===== config.mk =====
export PLATFORM = ihp-sg13g2
export DESIGN_NAME = pool_window_gather
export DESIGN_NICKNAME = d
export VERILOG_FILES = /design/src/rtl/pool_window_gather.sv
export SDC_FILE = /design/constraint.sdc
export NUM_CORES = 1
export LEC_CHECK = 0
export ABC_AREA = 1
export BUFFER_PORTS_ARGS = -buffer_cell sg13g2_buf_2
export CORE_MARGIN = 25
export CORE_UTILIZATION = 57
export CTS_BUF_LIST = sg13g2_buf_8
export DETAILED_ROUTE_END_ITERATION = 7
export PLACE_DENSITY = 0.8
export SYNTH_ARGS = -nofsm -noshare
export SYNTH_HDL_FRONTEND = slang
export SYNTH_SLANG_ARGS = --single-unit

===== constraint.sdc =====
create_clock -name clk -period 1.2 [get_ports clk]
set_input_delay 0.24 -clock clk [delete_from_list [all_inputs] [get_ports clk]]
set_output_delay 0.24 -clock clk [all_outputs]
set_load 0.05 [all_outputs]

===== src/rtl/pool_window_gather.sv =====
// -----------------------------------------------------------------------------
// pool_window_gather
//
// Streaming 2x2 window gatherer feeding the pooling unit. Pixels arrive one per
// accepted cycle in raster order. Even rows are parked in a one-row line
// buffer. On odd rows each pair of pixels is combined with the two buffered
// pixels above it, and the result is presented as a single 2x2 window with a
// one-cycle strobe. Windows do not overlap (stride 2). A trailing odd column,
// and a trailing odd row, are counted but never used.
//
// Optional feature (compile-time macro): POOL_WIN_SOF_EN
//   When defined, an extra sof_in input restarts the frame. An accepted pixel
//   with sof_in high is treated as pixel (0,0), and any partial frame in
//   progress is abandoned without a frame_done pulse.
//
// Parameters
//   IMG_WIDTH   pixels per row   (>= 2)
//   IMG_HEIGHT  rows per frame   (>= 2)
//
// Ports
//   clk         rising-edge clock
//   rst         synchronous, active-high reset
//   pixel_in    signed 16-bit pixel
//   valid_in    pixel_in is consumed this cycle (no backpressure)
//   sof_in      start-of-frame marker (POOL_WIN_SOF_EN only)
//   win0..win3  window: top-left, top-right, bottom-left, bottom-right
//   win_valid   one-cycle strobe, win0..win3 hold a fresh window
//   frame_done  one-cycle strobe, last pixel of the frame was consumed
// -----------------------------------------------------------------------------
module pool_window_gather #(
    parameter int IMG_WIDTH  = 28,
    parameter int IMG_HEIGHT = 28
) (
    input  logic               clk,
    input  logic               rst,
    input  logic signed [15:0] pixel_in,
    input  logic               valid_in,
`ifdef POOL_WIN_SOF_EN
    input  logic               sof_in,
`endif
    output logic signed [15:0] win0,
    output logic signed [15:0] win1,
    output logic signed [15:0] win2,
    output logic signed [15:0] win3,
    output logic               win_valid,
    output logic               frame_done
);

    localparam int COL_W = (IMG_WIDTH  > 2) ? $clog2(IMG_WIDTH)  : 1;
    localparam int ROW_W = (IMG_HEIGHT > 2) ? $clog2(IMG_HEIGHT) : 1;

    localparam logic [COL_W-1:0] LAST_COL   = COL_W'(IMG_WIDTH - 1);
    localparam logic [ROW_W-1:0] LAST_ROW   = ROW_W'(IMG_HEIGHT - 1);
    localparam logic [ROW_W-1:0] PENULT_ROW = ROW_W'(IMG_HEIGHT - 2);
    localparam logic [COL_W-1:0] COL_ONE    = COL_W'(1);
    localparam logic [ROW_W-1:0] ROW_ONE    = ROW_W'(1);

    // TOP    : even row, pixels go into the line buffer
    // BOTTOM : odd row, pixel pairs complete windows
    // DROP   : unpaired last row of an odd-height frame, counted only
    typedef enum logic [1:0] {
        TOP    = 2'd0,
        BOTTOM = 2'd1,
        DROP   = 2'd2
    } state_t;

    state_t             state;
    logic [COL_W-1:0]   col;
    logic [ROW_W-1:0]   row;
    logic signed [15:0] left_reg;
    logic signed [15:0] line_buf [IMG_WIDTH];

    // Effective position of the current pixel (after any start-of-frame
    // override) and the position/state it leads to.
    state_t             cur_state;
    state_t             next_state;
    logic [COL_W-1:0]   cur_col;
    logic [ROW_W-1:0]   cur_row;
    logic [ROW_W-1:0]   next_row;
    logic [COL_W-1:0]   pair_col;
    logic               at_last_col;
    logic               at_last_row;
    logic               completes_window;
    logic               takes_left;
    logic signed [15:0] lb_left;
    logic signed [15:0] lb_right;

    // NOTE: every signal assigned in this block receives a default value
    // first, so no path leaves one unassigned and no latch is inferred.
    always_comb begin
        cur_state = state;
        cur_col   = col;
        cur_row   = row;
`ifdef POOL_WIN_SOF_EN
        // Only meaningful when the pixel is actually accepted; every use
        // below is qualified by valid_in.
        if (sof_in) begin
            cur_state = TOP;
            cur_col   = '0;
            cur_row   = '0;
        end
`endif
        at_last_col = (cur_col == LAST_COL);
        at_last_row = (cur_row == LAST_ROW);

        next_row = at_last_row ? '0 : cur_row + ROW_ONE;

        next_state = cur_state;
        if (at_last_col) begin
            case (cur_state)
                TOP:    next_state = BOTTOM;
                BOTTOM: begin
                    if (at_last_row)
                        next_state = TOP;      // frame complete
                    else if (cur_row == PENULT_ROW)
                        next_state = DROP;     // one unpaired row remains
                    else
                        next_state = TOP;
                end
                DROP:   next_state = TOP;
                default: next_state = TOP;
            endcase
        end

        // Odd columns close a window; even columns supply its left half.
        // For an odd width the final (even) column only touches left_reg,
        // which is overwritten before it is ever used again.
        completes_window = (cur_state == BOTTOM) &&  cur_col[0];
        takes_left       = (cur_state == BOTTOM) && !cur_col[0];

        // Even partner of the current column; always in range.
        pair_col = cur_col & ~COL_ONE;
        lb_left  = line_buf[pair_col];
        lb_right = line_buf[cur_col];
    end

    // NOTE: the line buffer has no reset. Every entry is written on a TOP
    // row before the following BOTTOM row reads it, so clearing it would
    // only cost reset fan-out.
    always_ff @(posedge clk) begin
        if (!rst && valid_in && cur_state == TOP)
            line_buf[cur_col] <= pixel_in;
    end

    // Position counters, row-parity FSM and registered window outputs.
    // NOTE: sequential state uses non-blocking assignments so every register
    // samples the pre-edge values, independent of statement order.
    always_ff @(posedge clk) begin
        if (rst) begin
            state      <= TOP;
            col        <= '0;
            row        <= '0;
            left_reg   <= '0;
            win0       <= '0;
            win1       <= '0;
            win2       <= '0;
            win3       <= '0;
            win_valid  <= 1'b0;
            frame_done <= 1'b0;
        end else begin
            win_valid  <= 1'b0;
            frame_done <= 1'b0;

            if (valid_in) begin
                if (at_last_col) begin
                    col   <= '0;
                    row   <= next_row;
                    state <= next_state;
                end else begin
                    col   <= cur_col + COL_ONE;
                    row   <= cur_row;
                    state <= cur_state;
                end

                if (takes_left)
                    left_reg <= pixel_in;

                if (completes_window) begin
                    win0      <= lb_left;
                    win1      <= lb_right;
                    win2      <= left_reg;
                    win3      <= pixel_in;
                    win_valid <= 1'b1;
                end

                frame_done <= at_last_col && at_last_row;
            end
        end
    end

endmodule


# Yosys cells after proc, flatten, opt, wreduce, memory -nomap -nowiden
# Memory sizes are Yosys's and may differ from the RTL's. A register that Yosys moved wholly into a read port is not among the register bits.
# Index checks and enable logic that the tools add are counted.
# classes
addsub	2
muxes	8
reduce_logical	12
bitwise	1
n_eq_ne	4
# ops
cell	n
== test 5 bit (second input constant)	3
adder 5 x 1 -> 5 bit (second input constant)	2
2-to-1 mux 5 bit	2
AND reduction 2 bit	3
logical AND 1 bit	5
2-to-1 mux 2 bit	2
case mux 2 bit (2 select lines)	1
2-to-1 mux 1 bit	3
== test 2 x 1 -> 1 bit (second input constant)	1
zero test 1 bit	2
zero test 2 bit	1
OR reduction 2 bit	1
inverter 1 bit	1
# totals
ram_bits	448
inputBits	19
output_inout_bits	66
mem_count	1
reg_bits	62
# memory_table
name	depth	width	rd	rd_ports_with_merged_regs	write_ports	line_no	rtl
line_buf	28	16	2	2	1	71	logic signed [15:0] line_buf [IMG_WIDTH];

# Logic depth before layout (Yosys ltp)
# Gate-level depths: netlist of run 1.
# logic_depth
ltp_word	5
ltp_mapped	14
ltp_nobuf	11

# Least setup slack after synthesis of run 1
# Ideal clock, no wire load.
# synth_path
path_type	input-to-reg
from	in rst
to	mem line_buf[15][10]
slack_ps	16
arrival_ps	1056
path_stages	10
n_path_buf	5
cell_sequence	buf_8 inv_2 buf_8 nand4_1 buf_4 nor2_2 nand2_2 buf_4 buf_8 o21ai_1
# synth_via
elab_chain_cells	5
# synth_lines
element	line_no	rtl
start, declared	35	input logic rst,
zero test 1 bit	141	if (!rst && valid_in && cur_state == TOP)
logical AND 1 bit (2 in series)	141	
2-to-1 mux 1 bit	141	
2-to-1 mux 1 bit (implied by the code)	142	line_buf[cur_col] <= pixel_in;
end, declared	71	
# Every way passes these cells.

# Worst setup path after layout of run 1
# layout_path
from	reg col[0]
to	reg win1[5], read port of line_buf
# layout_via
elab_chain_cells	2
# layout_lines
element	line_no	rtl
start, declared	68	logic [COL_W-1:0] col;
start signal, assigned	170	col <= cur_col + COL_ONE;
logical AND 1 bit	128	completes_window = (cur_state == BOTTOM) && cur_col[0];
AND reduction 2 bit (no source line)	-	
end, declared	42	output logic signed [15:0] win1,
# Parallel ways exist; a longest one is shown, timed or not.
# A chain may end at the register's enable or synchronous reset.

==> results.toml, run 1 <==
[outcome]
status = "complete, but fails checks"
violations = "max-fanout violations, negative setup slack"

[floorplan]
dieArea_sq_mm = 0.1198
n_tap_cell = 0
row_count = 77
core_sq_mm = 0.08606
start_util = 0.5809
fp.dieH_um = 346.2
ios = 85
die_x_um = 346.2

[logic_synthesis]
synth_compound_area_frac = 0.1562
synth_warnings = 1
synth_comb_area_leader = "simple AND/OR/NAND/NOR gates"
synth_xor_area_frac = 0
synth_seq_cells = 542
synth_cell_types = 28
muxShareOfSynthArea = 0.002541
synthSimpleGateAreaFrac = 0.2184
synth_area_sq_mm = 0.04999
seq_area_frac_synth = 0.5311
avgSynthCellArea_sq_um = 15.44
netlist_instances = 3238

[routing]
drt_first_pass_iters = 5
metal4WireLength_um = 17030
drtIter0Drc = 2557
wl_metal3_um = 56150
metal2Wirelength_um = 64900
dr.max_layer_used = "Metal5"
antenna_left = 0
drt-wirelength-per-cell_um = 31.51
route.detailed.drc = 0
via_per_inst = 6.298
wirelength_um = 138600
dr_total_vias = 27709

[timing]
rsz0062_at_grt = "true"
skew_ns = 0.02158
layout_min_cycle_time_ns = 1.462
setup_violations = 526
setup_ws_ns = -0.2623
max-slew-margin-rel = 0.8612
worst_slew_pin_slew_ns = 0.3480
hold_violations = 0
min_period_over_period = 1.219
clock.fmax_ghz = 0.6838
drv_slew = 0
holdWs_ns = 0.08731
drv_fanout = 1

[setup_path]
crit_arrival_ns = 1.73
crit_path_max_incr_delay_ns = 0.24
critPathBufInv = 3
cp_slowest_cell = "dfrbpq_2"
critPathMaxFanout = 5
cp_data_required_time_ns = 1.47
crit_chain = "inv_4 -> buf_2 -> nand2_2 -> buf_1 -> nor2b_1 -> nor2_1 -> nand2_1 -> nand2_1 -> nand2_1 -> nor2_1 -> nand2_1 -> nor2b_2 -> nor2b_1"
startpoint_type = "register"
path_class = "reg -> reg"
setup.worst_path.end_class = "register"
cp_top_family = "simple AND/OR/NAND/NOR gates"
crit_path_frequent_cell = "nand2_1"

[grt]
track_usage = 0.1326
grt_pass1_vias = 24788
antenna_found_initial = 0
grt_max_degree = 17
grt-ovfl-total = 0
grt_first_pass_wirelength_um = 185600

[clock_network]
clkLatencyLatePin_ns = 0.39
tritoncts = "done"
numCtsBuffers = 85
h-tree-depth = 4
cts.clk_slew.worst_paths_ns = 0.04
root_buffer = "buf_8"
clk_path_buf_depth = 3
clkSinkCount = 542

[power_and_ir_drop]
leakagePower_nw = 1826
power_mw = 39.19
p_per_area_mw_per_mm2 = 588.4
ir_worst_vdd_v = 0.01137

[cells_and_area]
syn_to_final_growth_pct = 33.25
num-fill-cells = 3147
final_cell_mix = "nand2_1 (745), o21ai_1 (595), tiehi (542)"
regMostFlops = "line_buf"
antenna_cells = 0
final_common_cell = "nand2_1"
final_area_sq_mm = 0.06662
drive_gt1_frac = 0.2255
final_cells = 4400
nets = 4408
largest_register_ffs = 448

[placed_design]
dp.cells = 4210
hpwl_um = 92460
place_congestion = 0.4921
pre_cts_ws_ns = -0.4962
port-buffer-count = 84
dpl-instance-area_sq_mm = 0.05868

[job]
drv_cap = 0

[hold_path]
hold_path_class = "in -> reg"
timing repair:
action,in CTS,in global routing
endpoints found under the hold margin,0,2
hold buffers,0,2
gates resized for setup,356,333
endpoints found under the setup margin,511,523
pin swaps,71,123
setup buffers,73,33
kinds of logic after synthesis:
logic type / Yosys count
other: 1
buffers and inverters: 429
and+or+nand+nor: 1419
AOI/OAI and AO/OA: 840
muxes: 7
DFF: 542
per-stage QoR:
step / setup TNS [ns] / utilization
global route: -86.19 / 0.7741
CTS: -6.033 / 0.7437
global placement: -55.64 / 0.6815
finish: -63.17 / 0.7741
floorplan: 0 / -
detailed placement: -73.43 / 0.6818
worst register-to-register path, stage by stage (launching register included):
cell and delay [ns]:
dfrbpq_2 0.24, inv_4 0.07, buf_2 0.09, nand2_2 0.09, buf_1 0.14, nor2b_1 0.06, nor2_1 0.09, nand2_1 0.11
nand2_1 0.07, nand2_1 0.06, nor2_1 0.08, nand2_1 0.10, nor2b_2 0.09, nor2b_1 0.05
cell type report:
class,instances,area (sq um),area share
clock buffers,97,2288,0.03435
clock inverters,1,7.258,0.0001089
inverters,129,769.3,0.01155
multi-input cells,2266,20030,0.3007
flip-flops and latches,542,26560,0.3987
tie cells,542,3934,0.05905
repair buffers,823,13020,0.1955
worst paths after layout:
check	from	to	slack, ns	cells after the start
max	col[0]	win1[5]	-0.26	13
max reg2reg	col[0]	win1[5]	-0.26	13
min	pixel_in[8]	left_reg[8]	0.09	3
min reg2reg	line_buf[6][13]	line_buf[6][13]	0.29	2
synth_stat cells, drive strengths merged:
| cell | n | area (sq um) |
|---|---|---|
| nand2 | 907 | 6623 |
| o21ai | 595 | 5398 |
| dfrbpq | 542 | 26550 |
| buf | 300 | 3830 |
| nor2 | 239 | 1782 |
| a21oi | 147 | 1334 |
| inv | 129 | 745.7 |
| nand3 | 104 | 943.5 |
| a22oi | 92 | 998.1 |
| nor2b | 64 | 580.6 |
| nand2b | 57 | 517.1 |
| nor3 | 33 | 313.9 |
| and2 | 8 | 72.58 |
| mux2 | 7 | 127.0 |
| a21o | 4 | 50.80 |
| nand4 | 4 | 43.55 |
| nor4 | 3 | 43.55 |
| a221oi | 2 | 29.03 |
| tiehi | 1 | 7.258 |
layer usage:
metal   vias to the layer above  GRT usage
Metal2                    12623     0.3308
Metal4                       65   0.008746
Metal3                     2184     0.2043
Metal5                        -          0
Metal1                    12837          -
power breakdown:
group	total (mW)	internal (mW)	switching [mW]
clock network	10.8	5.94	4.81
logic	2.91	1.20	1.72
registers	25.5	25.3	0.252
total	39.2	32.4	6.78
No activity file was read; power rests on OpenSTA's default activity.
==> run 2: changes to the inputs <==
- ABC_AREA: 1 -> default
- CORE_UTILIZATION: 57 -> 56
- PLACE_DENSITY: 0.8 -> 0.79
- RECOVER_POWER: default -> 25
- SKIP_CTS_REPAIR_TIMING: default -> 1
==> run 2 against run 1 <==
The run still ends with max-fanout violations, negative setup slack unresolved. Fmax up 1.7%. Cell count fell by 33%. Sequential share of layout area rose by 5.4 points. Core utilization down 8.9 points. Combinational power decreased by 2%. Via count is 34% lower. Flip-flop and latch count is the same. Critical path depth shrank 4. Clock skew decreased by 0.0083 ns. Synthesized cell count decreased by 37%.
==> results.toml, run 2 <==
[floorplan]
core_sq_mm = 0.08564
n_tap_cell = 0
die_x_um = 344.7
start_util = 0.5679
row_count = 77
ios = 85
dieArea_sq_mm = 0.1188
fp.dieH_um = 344.7

[outcome]
status = "complete, but fails checks"
violations = "max-fanout violations, negative setup slack"

[routing]
via_per_inst = 6.116
antenna_left = 0
drtIter0Drc = 1100
drt-wirelength-per-cell_um = 34.70
route.detailed.drc = 0
wirelength_um = 103000
dr_total_vias = 18158
drt_first_pass_iters = 5

[cells_and_area]
largest_register_ffs = 448
final_common_cell = "mux2_1"
drive_gt1_frac = 0.1694
final_cell_mix = "mux2_1 (615), tiehi (542), dfrbpq_1 (539)"
post-route-util = 0.6847
antenna_cells = 0
regMostFlops = "line_buf"
syn_to_final_growth_pct = 20.57
nets = 2977

[clock_network]
numCtsBuffers = 85
cts.clk_slew.worst_paths_ns = 0.03
root_buffer = "buf_8"
clkLatencyLatePin_ns = 0.37
clkSinkCount = 542
tritoncts = "done"
clk_path_buf_depth = 3
h-tree-depth = 4

[timing]
worst_slew_pin_slew_ns = 0.3069
setup_violations = 511
drv_fanout = 1
max-slew-margin-rel = 0.8776
layout_min_cycle_time_ns = 1.438
drv_slew = 0
rsz0062_at_grt = "true"
setup_ws_ns = -0.2382
hold_violations = 0
skew_ns = 0.01332
clock.fmax_ghz = 0.6953
min_period_over_period = 1.198

[setup_path]
startpoint_type = "register"
reg2reg_to = "line_buf[12][13]"
critPathMaxFanout = 8
cp_data_required_time_ns = 1.44
crit_arrival_ns = 1.67
reg2reg_slack_ns = -0.24
r2r_start = "col[1]"
r2r_cells = 9
setup.worst_path.end_class = "register"
path_class = "reg -> reg"

[logic_synthesis]
synth_cell_types = 40
netlist_instances = 2033
synth_area_sq_mm = 0.04863
avgSynthCellArea_sq_um = 23.92
yosysMostFrequentCell = "mux2_1"
netlist_top_cells_count = "mux2_1 (617), dfrbpq_1 (542), nand2_1 (137), a21oi_1 (93), buf_1 (87)"
synth_top_area_frac = 0.5460
synth_warnings = 1
synth_seq_cells = 542
synthTopCellsByArea = "dfrbpq_1 (55%), mux2_1 (23%), buf_8 (3.6%)"
seq_area_frac_synth = 0.5460
synth_top_area_cell = "dfrbpq_1"
synthFlopType = "dfrbpq_1"

[power_and_ir_drop]
ir_worst_vdd_v = 0.009433
leakagePower_nw = 2175
p_per_area_mw_per_mm2 = 671.1
power_mw = 39.35

[hold_path]
hp-start = "pixel_in[2]"
hold_path_depth = 2
hold_path_class = "in -> reg"
hold_end = "line_buf[15][2]"

[grt]
grt_pass1_vias = 18683
track_usage = 0.1081
antenna_found_initial = 0
grt_first_pass_wirelength_um = 146600
grt-ovfl-total = 0
grt_max_degree = 17

[placed_design]
hpwl_um = 77000
place_congestion = 0.4967
port-buffer-count = 84

[job]
drv_cap = 0
[run 2: final cells by class]
cell class / instances / area (sq um)
sequential: 542 / 26560
fill: 3529 / 27000
inverter: 20 / 143.3
clock inverter: 1 / 7.258
timing repair buffer: 537 / 7599
tie: 542 / 3934
multi-input combinational: 1230 / 18110
clock buffer: 97 / 2288
[run 2: where the power goes]
| part | switching [mW] | internal [mW] |
|---|---|---|
| Clock | 4.66 | 5.94 |
| Sequential | 0.316 | 25.6 |
| Combinational | 1.31 | 1.55 |
[run 2: worst max-delay path: stages (launching register included)]
cell and delay (ns):
dfrbpq_2 0.20, buf_16 0.09, buf_16 0.07, buf_16 0.07, buf_16 0.08, nor2_2 0.13, nand2_2 0.14, nor2_2 0.20
buf_8 0.15, mux2_1 0.16
[run 2: kinds of logic after synthesis]
family                 Yosys count  share of synthesized area
other                            1                  0.0001492
buffers and inverters          260                    0.08491
AO/OA/AOI/OAI                  172                    0.03616
flip-flops                     542                     0.5460
XOR/XNOR                         4                   0.001194
AND/OR/NAND/NOR                402                    0.07402
multiplexers                   652                     0.2576
[run 2: metrics by stage]
| stage | hold slack [ns] | instance area, sq um | instances | setup slack, ns | TNS [ns] |
|---|---|---|---|---|---|
| floorplan | 0.2733 | 52780 | 2574 | -0.1440 | -13.63 |
| global placement | 0.2847 | 54140 | 2822 | -0.3762 | -88.70 |
| detailed placement | 0.2914 | 54140 | 2822 | -0.3965 | -96.83 |
| CTS | 0.08823 | 56430 | 2920 | -0.3601 | -85.93 |
| global route | 0.08389 | 58640 | 2969 | -0.2980 | -98.54 |
| finish | 0.1390 | 58640 | 2969 | -0.2382 | -74.80 |
[run 2: routing by layer]
metal / up-vias / GRT usage / wire length, um
Metal5: - / 0 / 184
Metal4: 19 / 0.005765 / 5101
Metal3: 600 / 0.1762 / 45050
Metal2: 8568 / 0.2587 / 52690
Metal1: 8971 / - / -
[run 2: how the worst max path moves through the flow]
stage               startpoint          endpoint  slack, ns  depth (start not counted)
floorplan             valid_in   line_buf[4][10]      -0.14                         11
global placement      valid_in          win1[11]      -0.38                          8
detailed placement    valid_in          win1[11]      -0.40                          8
CTS                     col[1]          win1[11]      -0.36                          9
global route            col[0]          win1[11]      -0.30                          9
finish                  col[1]  line_buf[12][13]      -0.24                          9
==> run 3: changes to the inputs <==
- CORE_UTILIZATION: 56 -> 62
- PLACE_DENSITY: 0.79 -> 0.83
- clock period: 1.2 -> 1.65 ns (I/O delays scaled with it)
==> run 3 against run 2 <==
Non-clock buffer count fell by 157. Highest routed layer unchanged. Via count fell by 4.5%. Register-to-register slack improved by 0.31 ns. Sequential share of layout area increased by 3.5 points. Largest cell class unchanged. The flow finishes with violations (max-fanout violations). Clock-buffer cell count unchanged. Fmax fell by 8.7%. Total power shrank 28%. Clock power is 28% lower. Wire length shrank 9.8%.
==> results.toml, run 3 (synthesized netlist as in run 2, its figures left out) <==
[routing]
dr_total_vias = 17332
drt_first_pass_iters = 4
drt-wirelength-per-cell_um = 33.05
via_per_inst = 6.164
antenna_left = 0
route.detailed.drc = 0
drtIter0Drc = 1001
wirelength_um = 92930

[grt]
track_usage = 0.1106
use_metal3 = 0.1779
grt_first_pass_wirelength_um = 138900
antenna_found_initial = 0
grtUsagemetal4 = 0.003028
grt_most_used_layer = "Metal2"
grt_pass1_vias = 18175
grt-ovfl-total = 0
grt_max_degree = 17
metal2_usage = 0.2708

[floorplan]
n_tap_cell = 0
die_x_um = 330.1
core_sq_mm = 0.07709
dieArea_sq_mm = 0.1090
row_count = 73
fp.dieH_um = 330.1
start_util = 0.6309
ios = 85

[setup_path]
setup.worst_path.end_class = "register"
reg2reg_slack_ns = 0.07
startpoint_type = "register"
crit_arrival_ns = 1.81
path_class = "reg -> reg"
crit_path_frequent_cell = "and2_1"
critPathBufInv = 2
cp_slowest_cell = "buf_1"
crit_chain = "nor2b_2 -> and2_1 -> buf_2 -> and2_1 -> nand2_1 -> buf_1 -> mux2_1"
critPathMaxFanout = 6
cp_data_required_time_ns = 1.88
cp_top_family = "simple AND/OR/NAND/NOR gates"
crit_path_max_incr_delay_ns = 0.24

[cells_and_area]
regMostFlops = "line_buf"
final_common_cell = "mux2_1"
drive_gt1_frac = 0.09424
nets = 2820
num-fill-cells = 3219
antenna_cells = 0
final_cell_mix = "mux2_1 (617), tiehi (542), dfrbpq_1 (541)"
syn_to_final_growth_pct = 11.84
largest_register_ffs = 448
final_cells = 2812

[timing]
min_period_over_period = 0.9550
setup_tns_ns = 0
setup_violations = 0
drv_slew = 0
clock.fmax_ghz = 0.6346
drv_fanout = 1
skew_ns = 0.01168
hold_violations = 0
rsz0062_at_grt = "false"
worst_slew_pin_slew_ns = 0.4629
layout_min_cycle_time_ns = 1.576
max-slew-margin-rel = 0.8154

[placed_design]
hpwl_um = 71940
port-buffer-count = 84
place_congestion = 0.5240
dp.cells = 2714

[clock_network]
h-tree-depth = 4
root_buffer = "buf_8"
clkLatencyLatePin_ns = 0.36
tritoncts = "done"
clkSinkCount = 542
cts.clk_slew.worst_paths_ns = 0.03
clk_path_buf_depth = 3
numCtsBuffers = 85

[outcome]
violations = "max-fanout violations"
status = "complete, but fails checks"

[power_and_ir_drop]
p_per_area_mw_per_mm2 = 520.6
leakagePower_nw = 1771
ir_worst_vdd_v = 0.008301

[job]
drv_cap = 0

[hold_path]
hold_path_class = "in -> reg"
[run 3: per-stage QoR]
step / hold slack (ns) / util / power (mW) / worst slack (ns) / instance area [sq um]
2_1_floorplan: 0.2733 / - / 20.34 / 0.2116 / 52560
3_3_place_gp: 0.2821 / 0.6791 / 20.70 / 0.04060 / 52350
3_5_place_dp: 0.2844 / 0.6791 / 20.78 / 0.02503 / 52350
4_1_cts: 0.1901 / 0.7089 / 28.26 / -0.01030 / 54650
5_1_grt: 0.1788 / 0.7056 / 28.95 / 0.001062 / 54390
6_report: 0.2185 / 0.7056 / 28.32 / 0.07419 / 54390
[run 3: final timing paths]
kind | startpoint | end | depth (start not counted)
min reg2reg | left_reg[9] | win2[9] | 2
max | cur_state[1] | line_buf[2][2] | 7
min | pixel_in[11] | line_buf[15][11] | 2
max reg2reg | cur_state[1] | line_buf[2][2] | 7
[run 3: area by class of cell]
class,count,area (sq um),area share
Multi-Input combinational cell,1230,17910,0.3293
Inverter,20,116.1,0.002135
Clock inverter,1,7.258,0.0001334
Clock buffer,97,2288,0.04206
Tie cell,542,3934,0.07232
Timing Repair Buffer,380,3585,0.06591
Sequential cell,542,26550,0.4882
[run 3: worst reg2reg max path: stages (launching register included)]
cell and delay, ns:
dfrbpq_1 0.23, nor2b_2 0.16, and2_1 0.16, buf_2 0.12
and2_1 0.17, nand2_1 0.19, buf_1 0.24, mux2_1 0.19
[run 3: metal layers]
metal,wire (um),share of wire
Metal2,48780,0.52
Metal5,74,0.00080
Metal3,41270,0.44
Metal4,2804,0.030
[run 3: power breakdown]
part / internal [mW] / switching, mW
clock: 4.32 / 3.35
combinational: 0.942 / 0.877
sequential: 18.6 / 0.229
total: 23.9 / 4.45
